$ cat src/rtl/pong_pkg.sv
// Shared definitions for the pong game logic: FSM state codes, winner encoding
// and speed limits used by game_fsm and any display/ball logic.
package pong_pkg;

    typedef enum logic [2:0] {
        ST_IDLE  = 3'd0,
        ST_SERVE = 3'd1,
        ST_PLAY  = 3'd2,
        ST_POINT = 3'd3,
        ST_OVER  = 3'd4
    } state_t;

    localparam logic [1:0] WIN_NONE  = 2'b00;
    localparam logic [1:0] WIN_LEFT  = 2'b01;
    localparam logic [1:0] WIN_RIGHT = 2'b10;

    localparam logic [2:0] SPEED_MAX = 3'd7;

    function automatic logic [2:0] speed_inc(input logic [2:0] cur);
        return (cur == SPEED_MAX) ? SPEED_MAX : cur + 3'd1;
    endfunction

endpackage

$ cat src/rtl/rise_detect.sv
// Registered rising-edge detector for a level input. The history register
// resets to 1 so a level already high across reset never yields a pulse.
module rise_detect (
    input  logic clk,
    input  logic reset,
    input  logic in,
    output logic pulse
);

    logic prev;

    always_ff @(posedge clk or posedge reset) begin
        if (reset) begin
            prev  <= 1'b1;
            pulse <= 1'b0;
        end else begin
            prev  <= in;
            pulse <= in & ~prev;
        end
    end

endmodule

$ cat src/rtl/game_fsm.sv
// Pong match controller: serve countdown, rally speed-up, scoring and game over.
// Every output is a flop updated by the single state machine below.
module game_fsm
    import pong_pkg::*;
#(
    parameter int WIN_SCORE      = 9,
    parameter int SERVE_FRAMES   = 60,
    parameter int HITS_PER_LEVEL = 4
) (
    input  logic       clk,
    input  logic       reset,
    input  logic       frame_tick,
    input  logic       btn_start,
    input  logic       hit,
    input  logic       miss_left,
    input  logic       miss_right,
    output logic [2:0] state,
    output logic       ball_run,
    output logic       ball_reset,
    output logic       serve_dir,
    output logic [3:0] score1,
    output logic [3:0] score2,
    output logic [2:0] speed,
    output logic [1:0] winner
);

    localparam logic [3:0] WIN_LVL = 4'(WIN_SCORE);
    localparam logic [7:0] FRAMES  = 8'(SERVE_FRAMES);
    localparam logic [3:0] HITS    = 4'(HITS_PER_LEVEL);

    state_t     cur;
    logic [7:0] frame_cnt;
    logic [3:0] hit_cnt;
    logic       start_evt;

    rise_detect u_start_edge (
        .clk   (clk),
        .reset (reset),
        .in    (btn_start),
        .pulse (start_evt)
    );

    assign state = cur;

    always_ff @(posedge clk or posedge reset) begin
        if (reset) begin
            cur        <= ST_IDLE;
            ball_run   <= 1'b0;
            ball_reset <= 1'b0;
            serve_dir  <= 1'b0;
            score1     <= 4'd0;
            score2     <= 4'd0;
            speed      <= 3'd0;
            winner     <= WIN_NONE;
            hit_cnt    <= 4'd0;
            frame_cnt  <= 8'd0;
        end else begin
            ball_reset <= 1'b0;
            case (cur)
                ST_IDLE: begin
                    ball_run <= 1'b0;
                    if (start_evt) begin
                        score1     <= 4'd0;
                        score2     <= 4'd0;
                        speed      <= 3'd0;
                        winner     <= WIN_NONE;
                        serve_dir  <= 1'b0;
                        hit_cnt    <= 4'd0;
                        cur        <= ST_SERVE;
                        ball_reset <= 1'b1;
                        frame_cnt  <= FRAMES;
                    end
                end
                ST_SERVE: begin
                    ball_run <= 1'b0;
                    if (frame_tick) begin
                        if (frame_cnt <= 8'd1) begin
                            frame_cnt <= 8'd0;
                            cur       <= ST_PLAY;
                            ball_run  <= 1'b1;
                        end else begin
                            frame_cnt <= frame_cnt - 8'd1;
                        end
                    end
                end
                ST_PLAY: begin
                    ball_run <= 1'b1;
                    // Any miss ends the rally; a simultaneous hit is discarded.
                    if (miss_left || miss_right) begin
                        cur      <= ST_POINT;
                        ball_run <= 1'b0;
                        speed    <= 3'd0;
                        hit_cnt  <= 4'd0;
                        if (miss_right && !miss_left) begin
                            if (score1 < WIN_LVL) score1 <= score1 + 4'd1;
                            serve_dir <= 1'b1;
                        end else if (miss_left && !miss_right) begin
                            if (score2 < WIN_LVL) score2 <= score2 + 4'd1;
                            serve_dir <= 1'b0;
                        end
                    end else if (hit) begin
                        if (hit_cnt + 4'd1 >= HITS) begin
                            hit_cnt <= 4'd0;
                            speed   <= speed_inc(speed);
                        end else begin
                            hit_cnt <= hit_cnt + 4'd1;
                        end
                    end
                end
                ST_POINT: begin
                    ball_run <= 1'b0;
                    speed    <= 3'd0;
                    hit_cnt  <= 4'd0;
                    if (score1 == WIN_LVL || score2 == WIN_LVL) begin
                        cur    <= ST_OVER;
                        winner <= (score1 == WIN_LVL) ? WIN_LEFT : WIN_RIGHT;
                    end else begin
                        cur        <= ST_SERVE;
                        ball_reset <= 1'b1;
                        frame_cnt  <= FRAMES;
                    end
                end
                ST_OVER: begin
                    ball_run <= 1'b0;
                    if (start_evt) cur <= ST_IDLE;
                end
                default: begin
                    cur      <= ST_IDLE;
                    ball_run <= 1'b0;
                end
            endcase
        end
    end

endmodule

$ cat config.mk
export PLATFORM = ihp-sg13g2
export DESIGN_NAME = game_fsm
export DESIGN_NICKNAME = d
export VERILOG_FILES = /design/src/rtl/pong_pkg.sv /design/src/rtl/rise_detect.sv /design/src/rtl/game_fsm.sv
export SDC_FILE = /design/constraint.sdc
export NUM_CORES = 1
export LEC_CHECK = 0
export BUFFER_PORTS_ARGS = -buffer_cell sg13g2_buf_2
export CAP_MARGIN = 25
export CORE_AREA = 20 20 109 112
export DETAILED_ROUTE_END_ITERATION = 6
export DIE_AREA = 0 0 129 132
export PLACE_DENSITY_LB_ADDON = 0.1
export SETUP_SLACK_MARGIN = 0.5
export SYNTH_ARGS = -nofsm -noshare
export SYNTH_HDL_FRONTEND = slang
export SYNTH_SLANG_ARGS = --single-unit
$ cat constraint.sdc
create_clock -name clk -period 1.4 [get_ports clk]
set_clock_uncertainty 0.2 [all_clocks]
set_input_delay 0.14 -clock clk [delete_from_list [all_inputs] [get_ports clk]]
set_output_delay 0.14 -clock clk [all_outputs]
set_load 0.005 [all_outputs]
# Word-level counts from Yosys, hierarchy flattened
# Index checks and enable logic that the tools add are counted.
dict set report classes {
  n_addsub 5
  n_eq_ne 22
  n_bitwise 2
  n_mul 0
  magnitude_cmp 4
  n_shift 0
  div_mod_pow 0
  mux 47
  n_reduce_logical 19
}
# op n
set op_table {}
lappend op_table {{two-way mux 4 bit} 11}
lappend op_table {{two-way mux 8 bit} 4}
lappend op_table {{two-way mux 3 bit} 10}
lappend op_table {{case mux 8 bit (3 select lines)} 1}
lappend op_table {{!= test 2 bit (second input constant)} 10}
lappend op_table {{case mux 4 bit (2 select lines)} 2}
lappend op_table {{case mux 3 bit (5 select lines)} 1}
lappend op_table {{adder 4 x 1 -> 4 bit (second input constant)} 3}
lappend op_table {{case mux 4 bit (3 select lines)} 1}
lappend op_table {{AND reduction 4 bit} 3}
lappend op_table {{AND reduction 5 bit} 2}
lappend op_table {{two-way mux 1 bit} 9}
lappend op_table {{!= test 3 bit (second input constant)} 3}
lappend op_table {{case mux 3 bit (3 select lines)} 1}
lappend op_table {{== test 4 bit (second input constant)} 2}
lappend op_table {{less-or-equal comparator 8 x 1 -> 1 bit (second input constant)} 1}
lappend op_table {{less-than comparator 4 bit (second input constant)} 2}
lappend op_table {{subtractor 8 x 1 -> 8 bit (second input constant)} 1}
lappend op_table {{== test 3 x 2 -> 1 bit (second input constant)} 2}
lappend op_table {{== test 3 bit (second input constant)} 2}
lappend op_table {{two-way mux 2 bit} 3}
lappend op_table {{case mux 1 bit (2 select lines)} 3}
lappend op_table {{AND reduction 3 bit} 2}
lappend op_table {{AND reduction 6 bit} 1}
lappend op_table {{13 further kinds} 19}
dict set report word_totals {
  ff_bits 33
  mem_count 0
  romBits 0
  ramBits 0
  latchBits 0
  inputBits 7
}

# Depth between registers and ports, before layout
# Gate-level depths: netlist (run 1).
dict set report logic_depth {
  word_depth 6
  mapped_depth 7
  ltp_nobuf 5
}

# By module
# From an unflattened synthesis (run 1), not the netlist that was laid out.
dict set report unflattened {
  hier_cells 184
  hier_area_um2 2935.5
}
# mod area_each_um2 seq_area_each_um2 instances cells_per_inst
set modules_own_cells {}
lappend modules_own_cells {game_fsm 2817.6 1420.7 1 179}
lappend modules_own_cells {rise_detect 117.9 98.0 1 5}

# Worst setup path after synthesis (run 1)
# OpenSTA, ideal clock, no wires.
dict set report synth_path {
  path_kind {register to register}
  startpoint {reg frame_cnt[1]}
  endpoint {reg cur[0] (netlist: state[0])}
  required_time_ns 1.078
  path_stages_with_launch 6
  t_arrival_ns 1.007
  synth_period_minus_slack_ns 1.329
  path_slack_ns 0.071
  path_buffers 0
  path_cell_list {dfrbpq_1 > or4_1 > nor4_2 > nor2_2 > nor3_2 > mux2_1}
}
dict set report synth_between {
  elab_chain_cells 3
}
# item line
set synth_lines {}
lappend synth_lines {{start: declaration} game_fsm.sv:32} ;# logic [7:0] frame_cnt;
lappend synth_lines {{start signal: assignment} game_fsm.sv:82} ;# frame_cnt <= frame_cnt - 8'd1;
lappend synth_lines {{less-or-equal comparator 8 x 1 -> 1 bit} game_fsm.sv:77} ;# if (frame_cnt <= 8'd1) begin
lappend synth_lines {{!= test 2 bit (no source line)} -}
lappend synth_lines {{AND reduction 5 bit (no source line)} -}
lappend synth_lines {{end signal: assignment} game_fsm.sv:69} ;# cur <= ST_SERVE;
lappend synth_lines {{end signal: assignment} game_fsm.sv:79} ;# cur <= ST_PLAY;
lappend synth_lines {{end signal: assignment} game_fsm.sv:90} ;# cur <= ST_POINT;
lappend synth_lines {{end: declaration} game_fsm.sv:31} ;# state_t cur;
# Every way passes these cells.
# A chain may end at the register's enable or synchronous reset.

# Worst setup path in the final report (run 1)
dict set report layout_path {
  startpoint {reg cur[2] (netlist: state[2])}
  endpoint {reg cur[0] (netlist: state[0])}
}
dict set report layout_between {
  elab_chain_cells 3
}
# item line
set layout_lines {}
lappend layout_lines {{start signal: assignment} game_fsm.sv:47} ;# cur <= ST_IDLE;
lappend layout_lines {{start signal: assignment} game_fsm.sv:69}
lappend layout_lines {{start signal: assignment} game_fsm.sv:79}
lappend layout_lines {{== test 3 bit (tied with other cells)} game_fsm.sv:59} ;# case (cur)
lappend layout_lines {{!= test 2 x 1 -> 1 bit (no source line) / != test 2 bit (equally long branches)} -}
lappend layout_lines {{AND reduction 5 bit (no source line)} -}
# Parallel ways exist; a longest one is shown, timed or not.

==> results of run 1 <==
## cell usage in the layout, fill, tap and decap left out, types with 5 or more instances in the layout
cell type	count
dlygate4sd3_1	5
buf_8	13
a21oi_1	13
inv_1	6
buf_1	43
nand2b_1	9
a21oi_2	5
nor2_2	9
buf_2	30
buf_4	11
dfrbpq_1	14
nand3_1	6
dfrbpq_2	17
nor2_1	7
nand2_1	8
o21ai_1	28
## metal layers
metal	track usage [%]	vias to the layer above
Metal3	7.876	39
Metal2	13.33	730
Metal5	0	-
Metal4	0.02687	2
Metal1	-	845
## registers in the layout, indices dropped and copies added (netlist names)
register            cells
ball_reset              1
ball_run                1
frame_cnt               8
hit_cnt                 2
score1                  4
score2                  4
serve_dir               1
speed                   3
state                   3
u_start_edge.prev       1
u_start_edge.pulse      1
winner                  2
## worst max-delay path by stage
stage | startpoint | endpoint | depth (start not counted)
final | state[2] | state[0] | 7
after global routing | state[2] | score2[3] | 6
after CTS | frame_cnt[7] | frame_cnt[5] | 6
after detailed placement | frame_cnt[6] | frame_cnt[6] | 6
after global placement | frame_cnt[6] | frame_cnt[6] | 6
after floorplan | frame_cnt[6] | state[0] | 5
## repair_timing
item                                   in CTS  in global routing
setup endpoints to repair                  40                 42
endpoints found under the hold margin       9                  0
hold buffers                                5                  0
pin swaps                                  20                 17
setup buffers                              30                 11
gates resized for setup                    51                 19
## worst max-delay path, stage by stage, from the launching register on
cell,delay (ns)
dfrbpq_2,0.21
buf_4,0.10
o21ai_1,0.09
buf_1,0.09
buf_1,0.06
and3_1,0.09
nor3_2,0.09
mux2_1,0.18
## cells by family after synthesis
kind of cell | count (synthesis) | share of synthesized area [%]
muxes | 3 | 1.853
xor gates and xnor gates | 2 | 0.9883
buffers and inverters | 13 | 3.459
and+or+nand+nor | 80 | 26.50
DFF | 31 | 51.70
AOI/OAI and AO/OA | 49 | 15.50
## power breakdown
part	internal (mW)	total [mW]	switching, mW
combinational	0.307	0.600	0.293
clock	0.269	0.485	0.216
sequential	1.33	1.39	0.0661
## final cells by class
cell class | instances | area, µm² | share of cell area (%)
inverters | 8 | 48.99 | 1.176
clock inverters | 1 | 5.443 | 0.1307
clock buffers | 13 | 159.7 | 3.833
multi-input cells | 134 | 1430 | 34.32
flip-flops and latches | 31 | 1550 | 37.20
repair buffers | 89 | 972.5 | 23.34
==> summary.txt, run 1 <==
Worst setup path
  – FF-to-FF setup slack: ~0.17 ns
  – Worst Reg-to-Reg Cells: 7
  – R2R Path End: state[0]
  – Element type at the critical path end: flop
  – Worst setup SP type: flop
  – Worst EP required: approximately 1.3 ns
  – Critical path class: reg -> reg
  – RR Startpoint: state[2]
  – Max FO, Critical Path: 4
  – Worst Path Arrival: between 1 and 1.5 ns

Cells and area
  – # nets final: 280
  – Share of cells above drive strength 1: 38.77%
  – Area grow syn2layout: 41.82%
  – Fin cells: between 200 and 300
  – Fillers: ~450
  – Final Cell Area: around 4200 µm²
  – Antenna diode instance count: 0
  – Final Core Density: approximately 54%

CTS
  – CTS root buffer: buf_4
  – Number of H-tree levels: 3
  – CTS clk-pin slew, worst paths: approximately 0.04 ns
  – Clk buf depth: 2
  – TritonCTS Buffers: 9
  – Worst skew pair latency: 0.22 ns
  – CTS Sinks: 31
  – CTS tree: done

Placed design
  – PortBufs: 25
  – GPL Wtd Cong: about 0.48
  – Post-DP HPWL: roughly 4400 µm
  – Place WS: 0.08264 ns
  – Area after DPL: roughly 3300 µm²
  – Inst Count DP: roughly 220

Die
  – Die height: about 130 µm
  – Row count: 23
  – Chip width: between 100 and 150 µm
  – Io pins: 26
  – Core box area: a little under 8000 µm²
  – Tap cells: 0
  – Die ar.: about 17000 µm²
  – Initial core utilization: a little under two fifths

Logic synthesis
  – Cell count after synthesis: 178
  – Post-synthesis cell type with the largest combined area: dfrbpq_1
  – Cell variety after synth: 32
  – Main synth FF type: dfrbpq_1
  – Synth Cell Area: slightly below 3000 µm²
  – Most numerous cell in the Yosys netlist: dfrbpq_1
  – Avg Inst Size Synth: around 17 µm²
  – Area contributors post-synth: dfrbpq_1 52%, o21ai_1 8.6%, a21oi_1 5.6%
  – Post-synth top area share: roughly half
  – Synthesized flop and latch total: 31
  – Synth warnings: 1
  – Net count after synthesis: 185
  – Sequential area share after synthesis: between 50% and 60%
  – Commonest cells post-synth: 31 x dfrbpq_1, 28 x o21ai_1, 18 x a21oi_1

STA
  – Max-slew violations: 0
  – Least-Margin Pin Slew: 0.2484 ns
  – Final hold viol count: 0
  – Setup slack after layout: about 0.17 ns
  – Unrepaired setup endpoints after global routing: yes
  – WHS: 0.03264 ns
  – Fmax achieved: 811.0 MHz
  – Fin Setup TNS: 0 ns
  – Tmin final: 1.233 ns
  – Slew HR: 90.10%
  – Max-fanout violation count: 0
  – Crit share post-route: 88.07%
  – Final setup violation count: 0

Drt
  – Routed via count: ~1600
  – DR WL Metal3: about 2600 µm
  – DR DRC count: 0
  – 1st-pass router iterations: 4
  – Metal2 Wirelength: approximately 3700 µm
  – Drt wl/cell: approximately 23 µm
  – Routed wl Metal4: 104 µm
  – Total wire length after detailed routing: 6478 µm
  – DR vias/cell: about 5.9
  – Antenna-violating nets left: 0
  – Initial drt markers: 63
  – Top layer in use: Metal5

Min path
  – Hold path depth: 4
  – Hold Startpoint: hit
  – Worst Hold Endpoint: hit_cnt[1]
  – Hold crit path type: in -> reg

GRT
  – Vias in the first global route: approximately 1600
  – Initial antenna violation count: 0
  – Total gr overflow: 0
  – Pin count of the biggest net entering global routing: 9
  – Total track usage: a little over 5%
  – Global-route wire length before repair: slightly below 10000 µm

Outcome
  – Status: completed

Power and ir drop
  – Post-route total power: 2.476 mW
  – VDD IR max: a little under 4 mV
  – Leak: roughly 250 nW
  – Pwr/cell area: 594.4 nW/µm²

Run
  – Max-cap violations: 0
No activity file was read; power rests on OpenSTA's default activity.
==> run 2: changes to the inputs <==
--- a/config.mk
+++ b/config.mk
@@ -10,6 +10,7 @@
 export CORE_AREA = 20 20 109 112
 export DETAILED_ROUTE_END_ITERATION = 6
 export DIE_AREA = 0 0 129 132
+export GPL_TIMING_DRIVEN = 0
 export PLACE_DENSITY_LB_ADDON = 0.1
 export SETUP_SLACK_MARGIN = 0.5
 export SYNTH_ARGS = -nofsm -noshare
==> constraint.sdc (replaced) <==
create_clock -name clk -period 1.45 [get_ports clk]
set_clock_uncertainty 0.2 [all_clocks]
set_input_delay 0.145 -clock clk [delete_from_list [all_inputs] [get_ports clk]]
set_output_delay 0.145 -clock clk [all_outputs]
set_load 0.005 [all_outputs]
==> run 2 against run 1 <==
  * Non-clock buffer count is 1 lower
  * Critical path depth is 4 higher
  * Sequential power is 4% lower
  * Combinational power hardly changed
  * Global-route usage is 0.22 points higher
  * Critical path type unchanged
  * Worst hold slack worse by 0.0047 ns
  * Critical endpoint is now state[2]
==> summary.txt, run 2 (synthesized netlist as in run 1, its figures left out) <==
Outcome
  – Status: completed

Power and ir drop
  – Leak: 252.1 nW (+0.86%)
  – VDD IR max: 4.265 mV (+9.0%)
  – Post-route total power: 2.405 mW (-2.9%)
  – Pwr/cell area: 577.1 nW/µm² (-2.9%)

CTS
  – TritonCTS Buffers: 9 (unchanged)
  – Number of H-tree levels: 3 (unchanged)
  – CTS tree: done
  – Clk buf depth: 2 (unchanged)
  – CTS root buffer: buf_4
  – Worst skew pair latency: 0.22 ns (about the same)
  – CTS clk-pin slew, worst paths: 0.04 ns (about the same)
  – CTS Sinks: 31 (unchanged)

Die
  – Io pins: 26 (unchanged)
  – Core box area: 7720 µm² (unchanged)
  – Chip width: 129 µm (unchanged)
  – Die ar.: 17030 µm² (unchanged)
  – Row count: 23 (unchanged)
  – Initial core utilization: 38.05% (unchanged)
  – Die height: 132 µm (unchanged)
  – Tap cells: 0 (unchanged)

Drt
  – Antenna-violating nets left: 0 (unchanged)
  – Initial drt markers: 86 (+37%)
  – Routed via count: 1651 (+2.2%)
  – Total wire length after detailed routing: 6494 µm (+0.25%)
  – 1st-pass router iterations: 4 (unchanged)
  – DR vias/cell: 6.004 (+2.5%)
  – Drt wl/cell: 23.61 µm (+0.61%)
  – DR DRC count: 0 (unchanged)

Cells and area
  – Area taken by multi-input logic gates: 1419 µm² (-0.76%)
  – Storage element area: 1539 µm² (-0.70%)
  – Area grow syn2layout: 41.88% (about the same)
  – Final Cell Area: 4168 µm² (about the same)
  – Fillers: 439 (-1.3%)
  – Commonest non-fill, non-tap cell in the layout: buf_1
  – # nets final: 279 (-0.36%)
  – Largest regs: frame_cnt: 8 flops, score1: 4 flops, score2: 4 flops
  – Share of cells above drive strength 1: 34.55% (-4.2 points)
  – Antenna diode instance count: 0 (unchanged)
  – Max reg flops: 8 (unchanged)
  – Most flops, register: frame_cnt
  – Most frequent cells in the layout: 43 x buf_1, 31 x buf_2, 28 x o21ai_1

Placed design
  – PortBufs: 25 (unchanged)
  – Post-DP HPWL: 4289 µm (-2.9%)
  – GPL Wtd Cong: 0.4940 (+2.9%)
  – Area after DPL: 3308 µm² (+1.4%)

STA
  – Crit share post-route: 92.20% (+4.1 points)
  – Max-slew violations: 0 (unchanged)
  – Final setup violation count: 0 (unchanged)
  – Fin Setup TNS: 0 ns (unchanged)
  – Tmin final: 1.337 ns (+0.1040 ns)
  – Final hold viol count: 0 (unchanged)
  – Max-fanout violation count: 0 (unchanged)
  – Fmax achieved: 748.0 MHz (-7.8%)
  – Unrepaired setup endpoints after global routing: yes
  – Least-Margin Pin Slew: 0.2464 ns (-0.001996 ns)
  – Slew HR: 90.17% (about the same)

Worst setup path
  – Worst Path Arrival: 1.23 ns (+0.09 ns)
  – Max FO, Critical Path: 5 (+1)
  – Element type at the critical path end: flop
  – Worst setup SP type: flop
  – FF-to-FF setup slack: 0.11 ns (-0.05 ns)
  – Critical path class: reg -> reg
  – Worst EP required: 1.34 ns (+0.04 ns)

GRT
  – Total track usage: 5.389% (+0.22 points)
  – Initial antenna violation count: 0 (unchanged)
  – Global-route wire length before repair: 10190 µm (+5.6%)
  – Pin count of the biggest net entering global routing: 9 (unchanged)
  – Total gr overflow: 0 (unchanged)
  – Vias in the first global route: 1669 (+6.2%)

Run
  – Max-cap violations: 0 (unchanged)

Min path
  – Hold crit path type: in -> reg
==> run 2: layout make-up <==
| type | count | share of cell area [%] |
|---|---|---|
| Timing Repair Buffer | 83 | 21.11 |
| Clock buffer | 13 | 3.831 |
| Buffer | 5 | 2.830 |
| Multi-Input combinational cell | 134 | 34.04 |
| Inverter | 8 | 1.132 |
| Clock inverter | 1 | 0.1306 |
| Sequential cell | 31 | 36.92 |
==> run 2: what timing repair did <==
item	CTS	global route
endpoints found under the hold margin	5	0
gates resized for setup	33	22
setup buffers	33	11
endpoints found under the setup margin	31	36
pin swaps	26	8
hold buffers	4	0
==> run 2: per-layer routing <==
metal / vias to the layer above / GRT usage [%] / routed length, µm
Metal1: 846 / - / -
Metal2: 755 / 13.41 / 3495
Metal3: 50 / 8.476 / 2768
Metal4: 0 / 0.1612 / 230
Metal5: - / 0 / 0
==> run 2: critical path, cell delays in order (launching register included) <==
cell and delay [ns]:
dfrbpq_2 0.20, buf_8 0.07, buf_16 0.06, nand3b_1 0.11
buf_1 0.10, buf_2 0.07, buf_1 0.06, buf_1 0.06
buf_1 0.07, buf_1 0.07, buf_1 0.06, o21ai_1 0.07
==> run 2: worst paths after layout <==
check,startpoint,endpoint,cells past startpoint
max in group asynchronous,reset,frame_cnt[2],4
worst max register to register,state[1],state[2],11
worst min-delay path,hit,hit_cnt[1],4
worst min register to register,u_start_edge.prev,u_start_edge.pulse,1
min in group asynchronous,reset,speed[0],4
worst max-delay path,state[1],state[2],11
==> run 2: per-stage QoR <==
stage	hold WS [ns]	worst slack (ns)	util, %	instances
6_report	0.02797	0.1131	53.98	275
5_1_grt	0.02995	0.06103	53.98	275
4_1_cts	0.01333	0.1395	51.80	264
3_5_place_dp	0.04729	-0.1327	42.84	213
3_3_place_gp	0.04872	-0.02020	41.90	203
2_1_floorplan	-0.004162	0.1299	-	178
==> run 2: where the power goes <==
group,total [mW],switching (mW),internal (mW)
combinational,0.599,0.279,0.320
clock,0.471,0.212,0.259
sequential,1.33,0.0630,1.27
total,2.41,0.554,1.85
==> run 3: changes to the inputs <==
--- a/config.mk
+++ b/config.mk
@@ -12,6 +12,7 @@
 export DIE_AREA = 0 0 129 132
 export GPL_TIMING_DRIVEN = 0
 export PLACE_DENSITY_LB_ADDON = 0.1
+export RECOVER_POWER = 100
 export SETUP_SLACK_MARGIN = 0.5
 export SYNTH_ARGS = -nofsm -noshare
 export SYNTH_HDL_FRONTEND = slang
==> run 3 against run 2 <==
  * Cell area is 3.1% lower
  * Non-clock buffer count stayed put
  * Die area stayed put
  * Maximum frequency is 1.1% lower
  * Routed wire length is 0.43% lower
  * Worst hold slack better by 0.0021 ns
  * Combinational power is 11% lower
  * Utilization is 1.7 points lower
  * First-iteration DRC count is 22% lower
  * Sequential share of layout area is 0.77 points higher
  * Highest routed layer unchanged
  * Setup slack worse by 0.015 ns
==> summary.txt, run 3 (synthesized netlist as in run 1, its figures left out) <==
Outcome
  – Status: completed

Worst setup path
  – Worst path slowest cell: dfrbpq_1
  – Critical path class: reg -> reg
  – Critical path cell sequence: buf_8, buf_8, nand3b_1, a221oi_1, a21oi_2, buf_1, o21ai_1, o21ai_1
  – Worst setup SP type: flop
  – Worst EP required: 1.35 ns (about the same)
  – Worst Reg-to-Reg Cells: 8 (-3)
  – Worst Path Arrival: 1.25 ns (+0.02 ns)
  – Element type at the critical path end: flop
  – RR Startpoint: state[1]
  – Max FO, Critical Path: 5 (unchanged)
  – FF-to-FF setup slack: 0.1 ns (-0.02 ns)
  – Slowest stage delay, CP: 0.20 ns (about the same)
  – R2R Path End: frame_cnt[4]

Placed design
  – PortBufs: 25 (unchanged)
  – Place WS: -0.1327 ns (unchanged)
  – GPL Wtd Cong: 0.4940 (unchanged)
  – Post-DP HPWL: 4289 µm (unchanged)

Die
  – Die ar.: 17030 µm² (unchanged)
  – Core box area: 7720 µm² (unchanged)
  – Io pins: 26 (unchanged)
  – Initial core utilization: 38.05% (unchanged)
  – Row count: 23 (unchanged)
  – Die height: 132 µm (unchanged)
  – Chip width: 129 µm (unchanged)
  – Tap cells: 0 (unchanged)

STA
  – Tmin final: 1.352 ns (+0.01522 ns)
  – Fmax achieved: 739.6 MHz (-1.1%)
  – Crit share post-route: 93.25% (+1.0 points)
  – Slew HR: 90.33% (+0.15 points)
  – Max-slew violations: 0 (unchanged)
  – Least-Margin Pin Slew: 0.2425 ns (-0.003841 ns)
  – Max-fanout violation count: 0 (unchanged)
  – Setup slack after layout: 0.09783 ns (-0.01522 ns)
  – Final setup violation count: 0 (unchanged)
  – Unrepaired setup endpoints after global routing: yes
  – Final hold viol count: 0 (unchanged)
  – Fin Setup TNS: 0 ns (unchanged)

Drt
  – Routed via count: 1635 (-0.97%)
  – Drt wl/cell: 23.51 µm (-0.43%)
  – DR WL Metal3: 2756 µm (-0.43%)
  – Initial drt markers: 67 (-22%)
  – Routed wl Metal4: 216 µm (-6.1%)
  – Total wire length after detailed routing: 6466 µm (-0.43%)
  – Top layer in use: Metal4
  – DR DRC count: 0 (unchanged)
  – Metal2 Wirelength: 3494 µm (about the same)
  – Antenna-violating nets left: 0 (unchanged)
  – 1st-pass router iterations: 4 (unchanged)
  – DR vias/cell: 5.945 (-0.97%)

Cells and area
  – Fillers: 460 (+4.8%)
  – Largest regs: frame_cnt: 8 flops, score1: 4 flops, score2: 4 flops
  – Share of cells above drive strength 1: 24.00% (-11 points)
  – Max reg flops: 8 (unchanged)
  – Commonest non-fill, non-tap cell in the layout: buf_1
  – Final Core Density: 52.31% (-1.7 points)
  – Storage element area: 1522 µm² (-1.1%)
  – Most frequent cells in the layout: 58 x buf_1, 29 x dfrbpq_1, 28 x o21ai_1
  – Most flops, register: frame_cnt
  – Area grow syn2layout: 37.49%
  – # nets final: 279 (unchanged)
  – Area taken by multi-input logic gates: 1404 µm² (-1.0%)
  – Antenna diode instance count: 0 (unchanged)

Min path
  – Hold path depth: 4 (unchanged)
  – Hold Startpoint: hit
  – Hold crit path type: in -> reg
  – Worst Hold Endpoint: hit_cnt[1]

CTS
  – TritonCTS Buffers: 9 (unchanged)
  – CTS clk-pin slew, worst paths: 0.04 ns (about the same)
  – CTS root buffer: buf_4
  – CTS Sinks: 31 (unchanged)
  – Clk buf depth: 2 (unchanged)
  – Worst skew pair latency: 0.22 ns (about the same)
  – Number of H-tree levels: 3 (unchanged)
  – CTS tree: done

GRT
  – Total track usage: 5.389% (unchanged)
  – Global-route wire length before repair: 10190 µm (unchanged)
  – Initial antenna violation count: 0 (unchanged)
  – Vias in the first global route: 1669 (unchanged)
  – Total gr overflow: 0 (unchanged)
  – Pin count of the biggest net entering global routing: 9 (unchanged)

Power and ir drop
  – Clk pwr share: 20.2% (+0.6 points)
  – VDD IR max: 4.764 mV (+12%)
  – Sw Ratio: 23.06% (+0.031 points)
  – Pwr/cell area: 577.6 nW/µm² (about the same)
  – Sw power: 0.5379 mW (-2.9%)
  – Int Pwr: 1.795 mW (-3.0%)
  – Leak: 253.4 nW (+0.52%)
  – Combinational Power Share: 22.9% (-2.0 points)
  – Sequential share of power: 56.9% (+1.4 points)

Run
  – Max-cap violations: 0 (unchanged)
-- run 3: how the worst max path moves through the flow --
stage               cells after the start  slack [ns]         start      endpoint
finish                                  8         0.1      state[1]  frame_cnt[4]
global route                            5        0.03  frame_cnt[7]      state[0]
CTS                                     9        0.14     score2[0]  frame_cnt[3]
detailed placement                      9       -0.13      state[1]  frame_cnt[3]
global placement                        5       -0.02  frame_cnt[6]      state[0]
floorplan                               5        0.13  frame_cnt[6]      state[0]
-- run 3: layout make-up --
class	instances	share of cell area, %
multi-input cells	134	34.77
inverters	8	1.123
clock inverters	1	0.1348
repair buffers	83	19.81
clock buffers	13	3.953
plain buffers	5	2.516
flip-flops and latches	31	37.69
-- run 3: power by group through the flow --
stage / clock network (mW) / logic [mW] / registers, mW
detailed placement: 0 / 0.422 / 1.34
CTS: 0.481 / 0.536 / 1.33
finish: 0.470 / 0.535 / 1.33
global placement: 0 / 0.397 / 1.34
global route: 0.520 / 0.585 / 1.33
floorplan: 0 / 0.320 / 1.32
-- run 3: stage by stage --
stage	area [µm²]	power, mW	hold WS, ns	instances
floorplan	3008	1.644	-0.004162	178
global placement	3235	1.735	0.04872	203
detailed placement	3308	1.762	0.04729	213
CTS	3999	2.344	0.01333	264
global route	4039	2.440	0.02996	275
finish	4039	2.333	0.03004	275
-- run 3: what timing repair did --
item / CTS / global route
pin swaps: 26 / 8
hold buffers: 4 / 0
setup buffers: 33 / 11
resized for setup: 33 / 22
endpoints found under the setup margin: 31 / 36
hold endpoints to repair: 5 / 0
-- run 3: layer usage --
layer / vias up / GRT usage (%)
Metal4: 0 / 0.1612
Metal1: 849 / -
Metal3: 44 / 8.476
Metal5: - / 0
Metal2: 742 / 13.41
-- run 3: critical path, delay by kind of cell, from the launching register on --
family                 cells  cell delay (ns)
AND/OR/NAND/NOR            1             0.11
flip-flops                 1             0.20
AO/OA/AOI/OAI              4             0.46
buffers and inverters      3             0.27
